--- src/rtl/my_spi_regbank.sv ---
// Mode-0 SPI slave register bank with burst read/write, address auto-increment and write strobes.
// Define MYSPI_SHADOW_EN to stage writes in a shadow bank that is committed when CS rises.
module my_spi_regbank #(
  parameter int                  DATA_W   = 8,
  parameter int                  NUM_REGS = 8,
  parameter int                  ADDR_W   = 7,
  parameter logic [NUM_REGS-1:0] RO_MASK  = 'b10
) (
  input  logic                         theClock,
  input  logic                         theReset,
  input  logic                         MySPI_clk,
  input  logic                         MySPI_cs,
  input  logic                         MySPI_sdi,
  output logic                         MySPI_sdo,
  input  logic [NUM_REGS*DATA_W-1:0]   Status_in,
  output logic [NUM_REGS*DATA_W-1:0]   Regs_out,
  output logic [NUM_REGS-1:0]          Wr_strobe,
  output logic                         Busy
);

  localparam int CMD_W = 1 + ADDR_W;
  localparam int SR_W  = (CMD_W > DATA_W) ? CMD_W : DATA_W;
  localparam int CNT_W = $clog2(SR_W) + 1;

  localparam logic [2:0] S_IDLE   = 3'd0;
  localparam logic [2:0] S_CMD    = 3'd1;
  localparam logic [2:0] S_LOAD   = 3'd2;
  localparam logic [2:0] S_DATA   = 3'd3;
  localparam logic [2:0] S_COMMIT = 3'd4;

  logic              sck_q1, sck_q2, sck_q3;
  logic              cs_q1, cs_q2, cs_q3;
  logic              sdi_q1, sdi_q2;
  logic              sck_rise, cs_rise, cs_fall, shift_en;
  logic [2:0]        state, state_nxt;
  logic [SR_W-1:0]   sr, sr_shift;
  logic [CNT_W-1:0]  cnt;
  logic [ADDR_W-1:0] ptr, ptr_inc;
  logic              is_wr;
  logic [DATA_W-1:0] rd_val, wdata;
  logic [NUM_REGS-1:0] wr_sel;

  // CS flops reset low so a frame already in progress at reset release never shows a fall
  always_ff @(posedge theClock) begin
    if (theReset) begin
      {sck_q1, sck_q2, sck_q3} <= 3'b000;
      {cs_q1, cs_q2, cs_q3}    <= 3'b000;
      {sdi_q1, sdi_q2}         <= 2'b00;
    end else begin
      sck_q1 <= MySPI_clk;
      sck_q2 <= sck_q1;
      sck_q3 <= sck_q2;
      cs_q1  <= MySPI_cs;
      cs_q2  <= cs_q1;
      cs_q3  <= cs_q2;
      sdi_q1 <= MySPI_sdi;
      sdi_q2 <= sdi_q1;
    end
  end

  assign sck_rise  = sck_q2 & ~sck_q3;
  assign cs_rise   = cs_q2 & ~cs_q3;
  assign cs_fall   = ~cs_q2 & cs_q3;
  assign shift_en  = sck_rise & ~cs_rise;
  assign sr_shift  = {sr[SR_W-2:0], sdi_q2};
  assign wdata     = sr[DATA_W-1:0];
  assign ptr_inc   = (ptr == ADDR_W'(NUM_REGS - 1)) ? ADDR_W'(0) : ptr + ADDR_W'(1);
  assign MySPI_sdo = sr[SR_W-1];

  always_comb begin
    state_nxt = state;
    case (state)
      S_IDLE:   state_nxt = cs_fall ? S_CMD : S_IDLE;
      S_CMD:    state_nxt = (shift_en && cnt == CNT_W'(CMD_W - 1)) ? S_LOAD : S_CMD;
      S_LOAD:   state_nxt = S_DATA;
      S_DATA:   state_nxt = (shift_en && cnt == CNT_W'(DATA_W - 1)) ? S_COMMIT : S_DATA;
      S_COMMIT: state_nxt = S_LOAD;
      default:  state_nxt = S_IDLE;
    endcase
    if (cs_rise) begin
      state_nxt = S_IDLE;
    end else begin
      state_nxt = state_nxt;
    end
  end

  // Read mux: RO addresses return status, out-of-range pointers return zero
  always_comb begin
    rd_val = '0;
    wr_sel = '0;
    for (int i = 0; i < NUM_REGS; i++) begin
      rd_val = rd_val | ({DATA_W{ptr == ADDR_W'(i)}} &
               (RO_MASK[i] ? Status_in[i*DATA_W +: DATA_W] : Regs_out[i*DATA_W +: DATA_W]));
      wr_sel[i] = (state == S_COMMIT) && is_wr && (ptr == ADDR_W'(i)) && !RO_MASK[i];
    end
  end

  always_ff @(posedge theClock) begin
    if (theReset) begin
      state <= S_IDLE;
      sr    <= '0;
      cnt   <= '0;
      ptr   <= '0;
      is_wr <= 1'b0;
      Busy  <= 1'b0;
    end else begin
      state <= state_nxt;
      Busy  <= (state_nxt != S_IDLE);
      case (state)
        S_IDLE: cnt <= '0;
        S_CMD: begin
          if (shift_en) begin
            sr  <= sr_shift;
            cnt <= cnt + CNT_W'(1);
            if (cnt == CNT_W'(CMD_W - 1)) begin
              is_wr <= sr_shift[CMD_W-1];
              ptr   <= sr_shift[ADDR_W-1:0];
            end
          end
        end
        S_LOAD: begin
          sr  <= SR_W'(rd_val) << (SR_W - DATA_W);
          cnt <= '0;
        end
        S_DATA: begin
          if (shift_en) begin
            sr  <= sr_shift;
            cnt <= cnt + CNT_W'(1);
          end
        end
        S_COMMIT: ptr <= ptr_inc;
        default: cnt <= '0;
      endcase
    end
  end

`ifdef MYSPI_SHADOW_EN
  logic [NUM_REGS*DATA_W-1:0] shadow;
  logic [NUM_REGS-1:0]        dirty;
  logic                       flush;

  // Idle is only reached through a CS rise (or reset, which clears dirty), so dirty data here means a finished frame
  assign flush = (state == S_IDLE) && (|dirty);

  always_ff @(posedge theClock) begin
    if (theReset) begin
      shadow    <= '0;
      dirty     <= '0;
      Regs_out  <= '0;
      Wr_strobe <= '0;
    end else begin
      Wr_strobe <= flush ? dirty : '0;
      dirty     <= (flush ? '0 : dirty) | wr_sel;
      for (int i = 0; i < NUM_REGS; i++) begin
        if (flush && dirty[i]) begin
          Regs_out[i*DATA_W +: DATA_W] <= shadow[i*DATA_W +: DATA_W];
        end
        if (wr_sel[i]) begin
          shadow[i*DATA_W +: DATA_W] <= wdata;
        end
      end
    end
  end
`else
  // A completed word commits even if CS rises in the same cycle; only partial words are dropped
  always_ff @(posedge theClock) begin
    if (theReset) begin
      Regs_out  <= '0;
      Wr_strobe <= '0;
    end else begin
      Wr_strobe <= wr_sel;
      for (int i = 0; i < NUM_REGS; i++) begin
        if (wr_sel[i]) begin
          Regs_out[i*DATA_W +: DATA_W] <= wdata;
        end
      end
    end
  end
`endif

endmodule

--- config.mk ---
export PLATFORM = asap7
export DESIGN_NAME = my_spi_regbank
export DESIGN_NICKNAME = d
export VERILOG_FILES = /design/src/rtl/my_spi_regbank.sv
export SDC_FILE = /design/constraint.sdc
export NUM_CORES = 1
export LEC_CHECK = 0
export ABC_AREA = 1
export BUFFER_PORTS_ARGS = -buffer_cell BUFx4_ASAP7_75t_R
export CAP_MARGIN = 5
export CORE_UTILIZATION = 59
export CORNER = BC
export CTS_CLUSTER_SIZE = 24
export DETAILED_ROUTE_END_ITERATION = 8
export PLACE_DENSITY = 0.95
export SLEW_MARGIN = 20
export SYNTH_ARGS = -nofsm -noshare
export SYNTH_HDL_FRONTEND = slang
export SYNTH_SLANG_ARGS = --single-unit
--- constraint.sdc ---
# times in ps, capacitances in fF
create_clock -name theClock -period 720 [get_ports theClock]
set_clock_uncertainty 20 [all_clocks]
set_input_delay 36 -clock theClock [delete_from_list [all_inputs] [get_ports theClock]]
set_output_delay 36 -clock theClock [all_outputs]
set_load 0.5 [all_outputs]
# --- Word level (Yosys, flattened, before mapping) ---
# Index checks and enable logic that the tools add are counted.
totals:
  register_bits: 96
  word_cells: 96
op_classes:
  addsub: 2
  eq_ne: 15
  n_mux: 13
  n_bitwise: 24
  reduce_logical: 19
op_table:
  columns: ["cell", "n"]
  rows:
  - ["8-bit AND", 8]
  - ["8-bit OR", 7]
  - ["7-bit by 3-bit equality test with 1-bit output (second input constant)", 4]
  - ["7-bit two-way mux", 3]
  - ["8-bit case mux with 2 select lines", 1]
  - ["3-bit case mux with 5 select lines", 1]
  - ["7-bit by 2-bit equality test with 1-bit output (second input constant)", 2]
  - ["7-bit case mux with 2 select lines", 1]
  - ["1-bit logical AND", 9]
  - ["8-bit two-way mux", 1]
  - ["4-bit case mux with 2 select lines", 1]
  - ["7-bit by 1-bit adder with 7-bit output (second input constant)", 1]
  - ["7-bit by 1-bit equality test with 1-bit output (second input constant)", 1]
  - ["7-bit zero test", 1]
  - ["3-bit by 2-bit equality test with 1-bit output (second input constant)", 2]
  - ["3-bit two-way mux", 2]
  - ["3-bit AND reduction", 2]
  - ["1-bit NOT", 5]
  - ["4-bit by 1-bit adder with 4-bit output (second input constant)", 1]
  - ["1-bit AND", 4]
  - ["4-bit by 3-bit equality test with 1-bit output (second input constant)", 1]
  - ["4-bit two-way mux", 1]
  - ["2-bit != test (second input constant)", 2]
  - ["2-bit AND reduction", 2]
  - ["other kinds (9)", 10]

# --- Logic depth before layout (Yosys ltp) ---
# Gate-level depths: netlist of the first run.
logic_depth:
  ltp_word: 10
  ltp_mapped: 9
  ltp_nobuf: 9

# --- Worst setup path after synthesis of the first run ---
# No wires, ideal clock.
synth_timing:
  path_kind: "reg2reg"
  from: "register ptr[3]"
  to: "register Regs_out[56]"
  setup_time_ps: 15.0
  arrival_time_ps: 203.9
  required_time_ps: 685.0
  slack_ps: 481.1
  path_stages_with_launch: 8
  n_path_buf: 1
  period_less_slack_ps: 238.9
  cell_sequence: "DFFHQNx1 NAND2x2 NOR2x2 NAND2x2 NOR2x2 BUFx6f AOI21x1 OA21x2"
synth_via:
  elab_chain_cells: 2
synth_rtl:
  columns: ["item", "line_no", "text"]
  rows:
  - ["start: declaration", "38", "logic [ADDR_W-1:0] ptr, ptr_inc;"]
  - ["start signal: assignment", "117", "ptr <= sr_shift[ADDR_W-1:0];"]
  - ["start signal: assignment", "131", "S_COMMIT: ptr <= ptr_inc;"]
  - ["7-bit by 3-bit equality test with 1-bit output", "94", "wr_sel[i] = (state == S_COMMIT) && is_wr && (ptr == ADDR_W'(i)) && !RO_MASK[i];"]
  - ["1-bit logical AND", "94", null]
  - ["end signal: indexed assignment", "174", "Regs_out[i*DATA_W +: DATA_W] <= wdata;"]
  - ["end: declaration", "16", "output logic [NUM_REGS*DATA_W-1:0] Regs_out,"]
# No other way between the ends.
# A chain may end at the register's enable or synchronous reset.

# --- Worst setup path after layout of the first run ---
layout_timing:
  from: "register state[0]"
  to: "register Regs_out[21]"
layout_via:
  elab_chain_cells: 3
layout_rtl:
  columns: ["item", "line_no", "text"]
  rows:
  - ["start: declaration", "35", "logic [2:0] state, state_nxt;"]
  - ["start signal: assignment", "107", "state <= state_nxt;"]
  - ["3-bit equality test", "94", null]
  - ["1-bit logical AND (2 in a row)", "94", null]
# No other way between the ends.

==> impl_metrics.py, run 1 <==
metrics = {
    "timing": {
        "finalHoldViolCount": 0,
        "slew_headroom_pct": 59.3,
        "finalSetupViolations": 0,
        "rsz0062_at_grt": "no",
        "setup_tns_ps": 0,
        "final_max_slew_viol_count": 0,
        "worst_slack_ps": 438,
        "period_needed_ps": 282,
        "worst_pin_slew_ps": 130,
        "whs_ps": 2.13,
        "post-route-period-util_pct": 39.1,
        "fmax_mhz": 3550,
    },
    "route": {
        "drt_iter0_drc": 128,
        "wl_per_cell_um": 2.01,
        "vias": 5146,
        "drc": 0,
        "first_pass_iters": 4,
        "routed_wl_um": 1510,
        "antenna_left": 0,
        "routed_via_density": 6.88,
    },
    "logic_synthesis": {
        "synth_area_sq_um": 73.6,
        "yosysSeqAreaShare_pct": 37.6,
        "ys_seq_elements": 95,
        "synth_top_area_share_pct": 37.6,
        "synth_cells": 583,
        "synth.distinct_cells": 29,
        "ys_top_cells_by_area": "DFFHQNx1, OA21x2, AOI21x1, NOR2x1, INVx1",
        "synth-compound-area-share_pct": 29.1,
        "synth_fa_ha_area_share_pct": 0,
        "synthXorXnorAreaFrac_pct": 0,
        "yosys.area.top_type": "DFFHQNx1",
        "synthSimpleGateAreaFrac_pct": 23.4,
        "syn_area_per_cell_sq_um": 0.126,
        "ys.warnings.count": 1,
        "synth_comb_area_leader": "compound AO/OA/AOI/OAI gates",
    },
    "hold_path": {
        "hold_class": "primary input to flop",
    },
    "clock_network": {
        "cts_buffer_depth": 2,
        "cts_resized": 0,
        "clk_pin_slew_ps": 21,
        "numCtsBuffers": 9,
        "h-tree-depth": 3,
        "clock-sinks": 95,
        "cts_tree": "built",
        "root_buffer": "BUFx4",
        "postCtsSetupBuffers": 0,
        "clock_latency_ps": 49,
    },
    "critical_path": {
        "path_class": "flop to flop",
        "critPathCaptureType": "flop",
        "crit_path_start_kind": "flop",
        "crit_fanout": 17,
        "worstPathRequired_ps": 737,
        "arrival_ps": 298,
    },
    "floorplan": {
        "start_util_pct": 59.8,
        "core-area_sq_um": 123,
        "dieArea_sq_um": 174,
        "dieHeight_um": 13.2,
        "io_pins": 143,
        "rows": 41,
        "dieWidth_um": 13.2,
    },
    "power": {
        "vdd_drop_max_v": 0.00183,
        "p_leak_nw": 55.5,
        "finalPower_mw": 0.318,
        "power_per_cell_area_mw_per_mm2": 3780,
    },
    "place": {
        "dp_hpwl_um": 1150,
        "io_buffers": 77,
        "dpl.cell_count": 723,
        "post-place-ws_ps": 446,
        "gp_congestion": 0.586,
    },
    "global_route": {
        "gr-usage-m3_pct": 21.5,
        "overflow": 0,
        "grt.m4_usage_pct": 2.93,
        "grt_max_degree": 53,
        "first_global_vias": 4865,
        "grt_usage_pct": 10.7,
        "grt_pass1_wl_um": 2400,
        "grt_busiest_layer": "M2",
        "grt_use_m2_pct": 24.4,
    },
    "layout": {
        "multi_input_area_sq_um": 38.6,
        "nNetsFinal": 730,
        "insertedDiodeCount": 0,
        "area_delta_synth_final_pct": 14.3,
        "drive_gt1_share_pct": 31.4,
        "layoutNonFillerInstCount": 748,
        "num-fill-cells": 571,
        "seqCellArea_sq_um": 27.7,
    },
    "run_status": {
        "status": "complete, no violations",
    },
    "job": {
        "drv_cap": 0,
    },
}
cells by family after synthesis:
family,after synthesis
flops,95
buf+inv,138
other cells,1
simple gates,160
compound gates,189
worst paths after layout:
check | start | endpoint | slack, ps | cells past startpoint
max reg2reg | state[0]$_SDFF_PP0_ | Regs_out[21]$_SDFFE_PP0P_ | 438 | 7
min reg2reg | sdi_q1$_SDFF_PP0_ | sdi_q2$_SDFF_PP0_ | 13 | 1
min | Status_in[15] | sr[7]$_SDFFE_PP0P_ | 2 | 5
max | state[0]$_SDFF_PP0_ | Regs_out[21]$_SDFFE_PP0P_ | 438 | 7
stage by stage:
step,instance area (sq um),utilization (%)
2_1_floorplan,74.0,-
3_3_place_gp,82.1,66.6
3_5_place_dp,82.1,66.6
4_1_cts,84.1,68.3
5_1_grt,84.2,68.4
6_report,84.2,68.4
layer usage:
metal | wire length, um | part of all wire (%)
M5 | 54 | 3.6
M2 | 540 | 36
M4 | 178 | 12
M6 | 0 | 0
M7 | 0 | 0
M3 | 734 | 49
final cells by class:
class	count	area share, %
clock buffer	13	1.49
clock inverter	3	0.260
inverter	110	5.94
multi-input combinational	349	45.9
sequential	95	32.9
tap	82	2.84
tie	9	0.468
timing repair buffer	87	10.2
flip-flops by register name (all words and copies together), names as in the netlist, 3 cells and up:
name,flops
Regs_out,56
sr,8
Wr_strobe,7
ptr,7
cnt,4
state,3
power breakdown:
| group | switching (mW) | internal, mW |
|---|---|---|
| logic | 0.00781 | 0.00520 |
| clock network | 0.0652 | 0.0407 |
| registers | 0.000623 | 0.198 |
| total | 0.0737 | 0.244 |
cells in the mapped netlist:
| library cell | n |
|---|---|
| INVx3 | 2 |
| OA21x2 | 68 |
| BUFx6f | 2 |
| OAI21x1 | 35 |
| OAI22x1 | 6 |
| OA211x2 | 1 |
| BUFx3 | 5 |
| OR2x2 | 2 |
| NAND2x1 | 36 |
| BUFx2 | 21 |
| NAND2x2 | 10 |
| NAND3x1 | 19 |
| INVx1 | 101 |
| NOR2x2 | 7 |
| AND2x2 | 8 |
| AND3x1 | 5 |
| INVx2 | 6 |
| INVx4 | 1 |
| DFFHQNx1 | 95 |
| AND4x1 | 1 |
| NOR2x1 | 61 |
| AO21x1 | 14 |
| NAND3x2 | 1 |
| AOI21x1 | 54 |
| AOI211x1 | 10 |
| TIELOx1 | 1 |
| AOI22x1 | 1 |
| OR4x1 | 2 |
| NOR3x1 | 8 |
worst max-delay path, stage by stage (launching register included):
cell	delay, ps
DFFHQNx1	49
NAND2x1	21
NOR2x1	41
NAND2x2	35
INVx1	25
NAND2x2	41
OAI21x1	14
AOI21x1	12
placed cells by master, fill, tap and decap left out, types with 2 or more instances in the layout:
master    netlist  final
AND2x2          8      8
AND3x1          5      5
AO21x1         14     14
AOI211x1       10     10
AOI21x1        54     54
BUFx2          21     12
BUFx4           0     86
DFFHQNx1       95     95
INVx1         101    101
INVx2           6      6
INVx3           2      5
NAND2x1        36     36
NAND2x2        10     10
NAND3x1        19     19
NOR2x1         61     61
NOR2x2          7      7
NOR3x1          8      8
OA21x2         68     68
OAI21x1        35     35
OAI22x1         6      6
OR2x2           2      2
OR4x1           2      2
TIELOx1         1      9
repair_timing:
item | in CTS | in global routing
setup endpoints to repair | 0 | 0
hold buffers | 8 | 1
hold endpoints to repair | 5 | 1
(Power assumes the default switching activity.)
==> run 2: changes to the inputs <==
Settings changed: ABC_AREA 1 to 0, CORE_UTILIZATION 59 to 54, PLACE_DENSITY 0.95 to 0.9.
Clock period 720 ps to 290 ps, I/O delays scaled along.
==> run 2 against run 1 <==
Compared with the run above:
- register-to-register slack lost 400 ps
- largest power group unchanged
- global-route usage grew 0.079 points
- combinational power grew to 2.5 times the previous value
- highest routed layer unchanged
- utilization shrank 5.2 points
- worst hold slack lost 0.90 ps
- worst setup slack lost 400 ps
- clock-buffer cell count grew 2
==> impl_metrics.py, run 2 <==
metrics = {
    "floorplan": {
        "io_pins": 143,
        "start_util_pct": 54.6,
        "dieArea_sq_um": 180,
        "rows": 42,
        "dieHeight_um": 13.4,
        "core-area_sq_um": 129,
        "dieWidth_um": 13.4,
    },
    "layout": {
        "insertedDiodeCount": 0,
        "mostFrequentLayoutCell": "DFFHQNx1",
        "layoutNonFillerInstCount": 728,
        "largestRegisters": "Regs_out (56), sr (8)",
        "top_register": "Regs_out",
        "mostFrequentLayoutCells": "DFFHQNx1, INVx1, BUFx4",
        "nNetsFinal": 708,
        "area_delta_synth_final_pct": 15.8,
        "largest_register_ffs": 56,
        "drive_gt1_share_pct": 39.1,
    },
    "route": {
        "vias": 5457,
        "routed_via_density": 7.50,
        "top_layer": "M5",
        "drc": 0,
        "m4_wirelength_um": 259,
        "antenna_left": 0,
        "drt_iter0_drc": 204,
        "first_pass_iters": 4,
        "wl_m2_um": 549,
        "wl_m3_um": 758,
        "wl_per_cell_um": 2.21,
        "routed_wl_um": 1610,
    },
    "global_route": {
        "overflow": 0,
        "grt_usage_pct": 10.8,
        "grt_pass1_wl_um": 2470,
        "first_global_vias": 4876,
        "grt_max_degree": 66,
    },
    "clock_network": {
        "clk_pin_slew_ps": 23,
        "numCtsBuffers": 9,
        "cts_buffer_depth": 2,
        "cts_resized": 0,
        "postCtsSetupBuffers": 0,
        "h-tree-depth": 3,
        "clock-sinks": 95,
        "cts_tree": "built",
        "root_buffer": "BUFx4",
        "clock_latency_ps": 50,
        "cts_hold_buf": 20,
    },
    "timing": {
        "finalHoldViolCount": 0,
        "period_needed_ps": 250,
        "setup_tns_ps": 0,
        "post-route-period-util_pct": 86.2,
        "rsz0062_at_grt": "no",
        "finalSetupViolations": 0,
        "final_max_slew_viol_count": 0,
        "fmax_mhz": 4000,
        "worst_pin_slew_ps": 109,
        "slew_headroom_pct": 65.9,
    },
    "critical_path": {
        "cpMaxStageDelayCell": "OR3x1",
        "arrival_ps": 272,
        "worstPathCellList": "AND4x2, NAND2x2, OR3x1, NAND2x1, OA211x2",
        "worstPathRequired_ps": 312,
        "path_class": "flop to flop",
        "crit_path_max_incr_delay_ps": 61,
        "crit_fanout": 17,
        "crit_path_start_kind": "flop",
        "critPathCaptureType": "flop",
    },
    "logic_synthesis": {
        "ys.warnings.count": 1,
        "synth.most_common_cell": "DFFHQNx1",
        "yosys.area.top_type": "DFFHQNx1",
        "ys_top_cells_by_area": "DFFHQNx1, OA211x2, NAND2x1, INVx1, OR3x1",
        "synth_cells": 562,
        "yosysSeqAreaShare_pct": 39.3,
        "yosys-top-cells-count": "DFFHQNx1, INVx1, NAND2x1, OA211x2, BUFx2",
        "ys_seq_elements": 95,
        "synth_area_sq_um": 70.5,
        "synth-main-ff-cell": "DFFHQNx1",
        "syn_area_per_cell_sq_um": 0.125,
        "synth_top_area_share_pct": 39.3,
        "synth.distinct_cells": 40,
        "synthArstFlopShare_pct": 0,
    },
    "place": {
        "dp_hpwl_um": 1150,
        "io_buffers": 77,
        "dpl.cell_count": 691,
        "gp_congestion": 0.624,
    },
    "run_status": {
        "status": "complete, no violations",
    },
    "power": {
        "vdd_drop_max_v": 0.00532,
        "p_leak_nw": 56.0,
        "power_per_cell_area_mw_per_mm2": 11200,
    },
    "hold_path": {
        "hold_class": "primary input to flop",
    },
    "job": {
        "drv_cap": 0,
    },
}
[run 2: cell count changes in the layout (fill, tap and decap cells not counted), moves of 16 or more]
| cell | previous run | this run |
|---|---|---|
| AND3x1 | 5 | 21 |
| AOI21x1 | 54 | 5 |
| NAND2x1 | 36 | 75 |
| NAND3x1 | 19 | 0 |
| NOR2x1 | 61 | 10 |
| OA211x2 | 1 | 75 |
| OA21x2 | 68 | 13 |
| OAI21x1 | 35 | 2 |
| OR3x1 | 0 | 28 |
[run 2: critical path, delay by kind of cell (launching register included)]
kind	cells	cell delay, ps
compound gates	1	22
flops	1	51
simple gates	4	141
[run 2: report_power, final]
part,total [mW],internal [mW],switching (mW)
combinational,0.0330,0.0158,0.0171
clock,0.386,0.213,0.173
sequential,0.494,0.492,0.00186
total,0.913,0.721,0.192
[run 2: final timing paths]
kind                                           from                         to  slack [ps]  depth (start not counted)
worst min-delay path                  Status_in[11]         sr[3]$_SDFFE_PP0P_           1                          5
worst max register to register  ptr[4]$_SDFFE_PP0P_  Regs_out[50]$_SDFFE_PP0P_          40                          5
worst min register to register    sck_q1$_SDFF_PP0_          sck_q2$_SDFF_PP0_          13                          1
worst max-delay path            ptr[4]$_SDFFE_PP0P_  Regs_out[50]$_SDFFE_PP0P_          40                          5
[run 2: layer usage]
| layer | track usage, % | vias to the layer above |
|---|---|---|
| M1 | - | 2051 |
| M2 | 25.5 | 2837 |
| M3 | 20.9 | 501 |
| M4 | 3.42 | 68 |
| M5 | 2.83 | 0 |
| M6 | 0 | 0 |
| M7 | 0 | - |
[run 2: metrics by stage]
step           hold slack, ps  power [mW]  util (%)  cell area, sq um  worst slack [ps]
4_1_cts                 0.411       0.913      63.1              81.6              45.1
2_1_floorplan           -3.35       0.536         -              70.8              72.0
3_3_place_gp             12.8       0.540      60.1              77.7              45.0
6_report                 1.23       0.913      63.2              81.6              40.1
5_1_grt                  2.40       0.927      63.2              81.6              36.1
3_5_place_dp             13.1       0.540      60.1              77.7              42.8
[run 2: final cells by class]
type / count / area, sq um
timing repair buffer: 105 / 10.1
clock inverter: 1 / 0.117
multi-input combinational: 326 / 34.5
fill: 599 / 47.6
inverter: 93 / 4.10
clock buffer: 15 / 2.33
sequential: 95 / 27.7
tie: 9 / 0.394
tap: 84 / 2.45
[run 2: logic make-up after synthesis]
family	share of synthesized area, %
compound gates	26.1
buf+inv	11.7
flops	39.3
simple gates	22.9
other cells	0.0620
==> run 3: changes to the inputs <==
Settings changed: BUFFER_PORTS_ARGS -buffer_cell BUFx4_ASAP7_75t_R to -buffer_cell BUFx2_ASAP7_75t_R, HOLD_SLACK_MARGIN set to 2.0.
==> run 3 against run 2 <==
Compared with the run above:
- total power down 2.6%
- worst hold slack better by 2.5 ps
- worst setup slack worse by 2.1 ps
- final cell count up 1.2%
- routed wire length up 0.50%
- combinational power down 2%
- sequential cell count unchanged
- via count up 1.5%
- die area unchanged
- critical path depth unchanged
- clock-buffer cell count down 1
- sequential share of layout area up 0.77 points
- largest cell class unchanged
- largest power group unchanged
- highest routed layer is now M6
==> impl_metrics.py, run 3 (synthesis results as in run 2) <==
metrics = {
    "clock_network": {
        "clock-sinks": 95,
        "clk_pin_slew_ps": 22,
        "clock_latency_ps": 49,
        "cts_buffer_depth": 2,
        "cts_resized": 0,
        "h-tree-depth": 3,
        "numCtsBuffers": 9,
        "root_buffer": "BUFx4",
        "postCtsSetupBuffers": 0,
        "cts_hold_buf": 28,
        "cts_tree": "built",
    },
    "critical_path": {
        "arrival_ps": 272,
        "critPathCaptureType": "flop",
        "crit_path_max_incr_delay_ps": 63,
        "r2r_start": "ptr[4]$_SDFFE_PP0P_",
        "path_class": "flop to flop",
        "crit_fanout": 17,
        "r2r_slack_ps": 38,
        "worstPathRequired_ps": 310,
        "cpMaxStageDelayCell": "OR3x1",
        "crit_path_start_kind": "flop",
        "startpoint": "ptr[4]$_SDFFE_PP0P_",
        "worstPathCellList": "AND4x2, NAND2x2, OR3x1, NAND2x1, OA211x2",
    },
    "run_status": {
        "status": "complete, no violations",
    },
    "timing": {
        "fmax_mhz": 3970,
        "whs_ps": 3.73,
        "worst_pin_slew_ps": 110,
        "setup_tns_ps": 0,
        "finalSetupViolations": 0,
        "period_needed_ps": 252,
        "rsz0062_at_grt": "no",
        "post-route-period-util_pct": 86.9,
        "final_max_slew_viol_count": 0,
        "slew_headroom_pct": 65.8,
        "finalHoldViolCount": 0,
    },
    "place": {
        "dpl.cell_count": 693,
        "gp_congestion": 0.617,
        "io_buffers": 77,
        "dp_hpwl_um": 1130,
    },
    "route": {
        "antenna_left": 0,
        "routed_wl_um": 1620,
        "first_pass_iters": 4,
        "routed_via_density": 7.51,
        "drt_iter0_drc": 211,
        "drc": 0,
        "vias": 5537,
        "wl_per_cell_um": 2.20,
    },
    "layout": {
        "mostFrequentLayoutCell": "BUFx2",
        "layoutNonFillerInstCount": 737,
        "area_delta_synth_final_pct": 13.2,
        "drive_gt1_share_pct": 40.0,
        "largestRegisters": "Regs_out (56), sr (8)",
        "seqCellArea_sq_um": 27.7,
        "nNetsFinal": 717,
        "mostFrequentLayoutCells": "BUFx2, DFFHQNx1, INVx1",
        "top_register": "Regs_out",
        "largest_register_ffs": 56,
        "insertedDiodeCount": 0,
        "multi_input_area_sq_um": 34.5,
        "post-route-util_pct": 61.8,
        "num-fill-cells": 628,
    },
    "global_route": {
        "first_global_vias": 5113,
        "overflow": 0,
        "grt_pass1_wl_um": 2500,
        "grt_max_degree": 40,
        "grt_usage_pct": 10.9,
    },
    "job": {
        "drv_cap": 0,
    },
    "floorplan": {
        "start_util_pct": 54.6,
        "io_pins": 143,
        "dieArea_sq_um": 180,
        "core-area_sq_um": 129,
        "dieWidth_um": 13.4,
        "dieHeight_um": 13.4,
        "rows": 42,
    },
    "power": {
        "power_per_cell_area_mw_per_mm2": 11100,
        "vdd_drop_max_v": 0.00580,
        "p_leak_nw": 53.3,
    },
    "hold_path": {
        "min_from": "Status_in[8]",
        "hold_class": "primary input to flop",
    },
}
-- run 3: cell types whose count changed in the layout (fill, tap and decap cells not counted) --
| cell | previous run | this run |
|---|---|---|
| BUFx2 | 22 | 107 |
| BUFx12 | 1 | 0 |
| BUFx4 | 86 | 9 |
| BUFx6f | 1 | 0 |
| INVx3 | 0 | 1 |
| BUFx3 | 6 | 9 |
| BUFx4f | 2 | 1 |
-- run 3: through the flow --
| stage | cell area, sq um | setup WS, ps | power, mW |
|---|---|---|---|
| 6_report | 79.8 | 38.0 | 0.890 |
| 5_1_grt | 79.8 | 33.3 | 0.903 |
| 4_1_cts | 79.8 | 41.8 | 0.888 |
| 3_5_place_dp | 75.5 | 40.3 | 0.539 |
| 3_3_place_gp | 75.5 | 44.4 | 0.538 |
| 2_1_floorplan | 70.8 | 72.0 | 0.536 |
-- run 3: path summary, 6_finish.rpt --
kind,cells past startpoint,end
max,5,Regs_out[51]$_SDFFE_PP0P_
min,4,sr[0]$_SDFFE_PP0P_
max reg2reg,5,Regs_out[51]$_SDFFE_PP0P_
min reg2reg,1,cs_q2$_SDFF_PP0_
-- run 3: layout make-up --
class,instances,area share [%]
clock buffer,14,2.58
clock inverter,2,0.237
inverter,93,5.13
multi-input combinational,326,43.2
sequential,95,34.7
tap,84,3.07
tie,9,0.493
timing repair buffer,114,10.6
-- run 3: critical path: cells and delay by family, from the launching register on --
kind            cells  cell delay (ps)
flops               1               52
compound gates      1               22
simple gates        4              143
-- run 3: metal layers --
metal	GRT usage, %	wire, um
M7	0	0
M2	24.0	528
M5	2.97	47
M3	21.7	772
M4	4.26	268
M6	0	1
-- run 3: power by group --
part           total, mW  internal [mW]  switching (mW)
clock              0.364          0.188           0.176
sequential         0.494          0.492         0.00182
combinational     0.0323         0.0148          0.0174
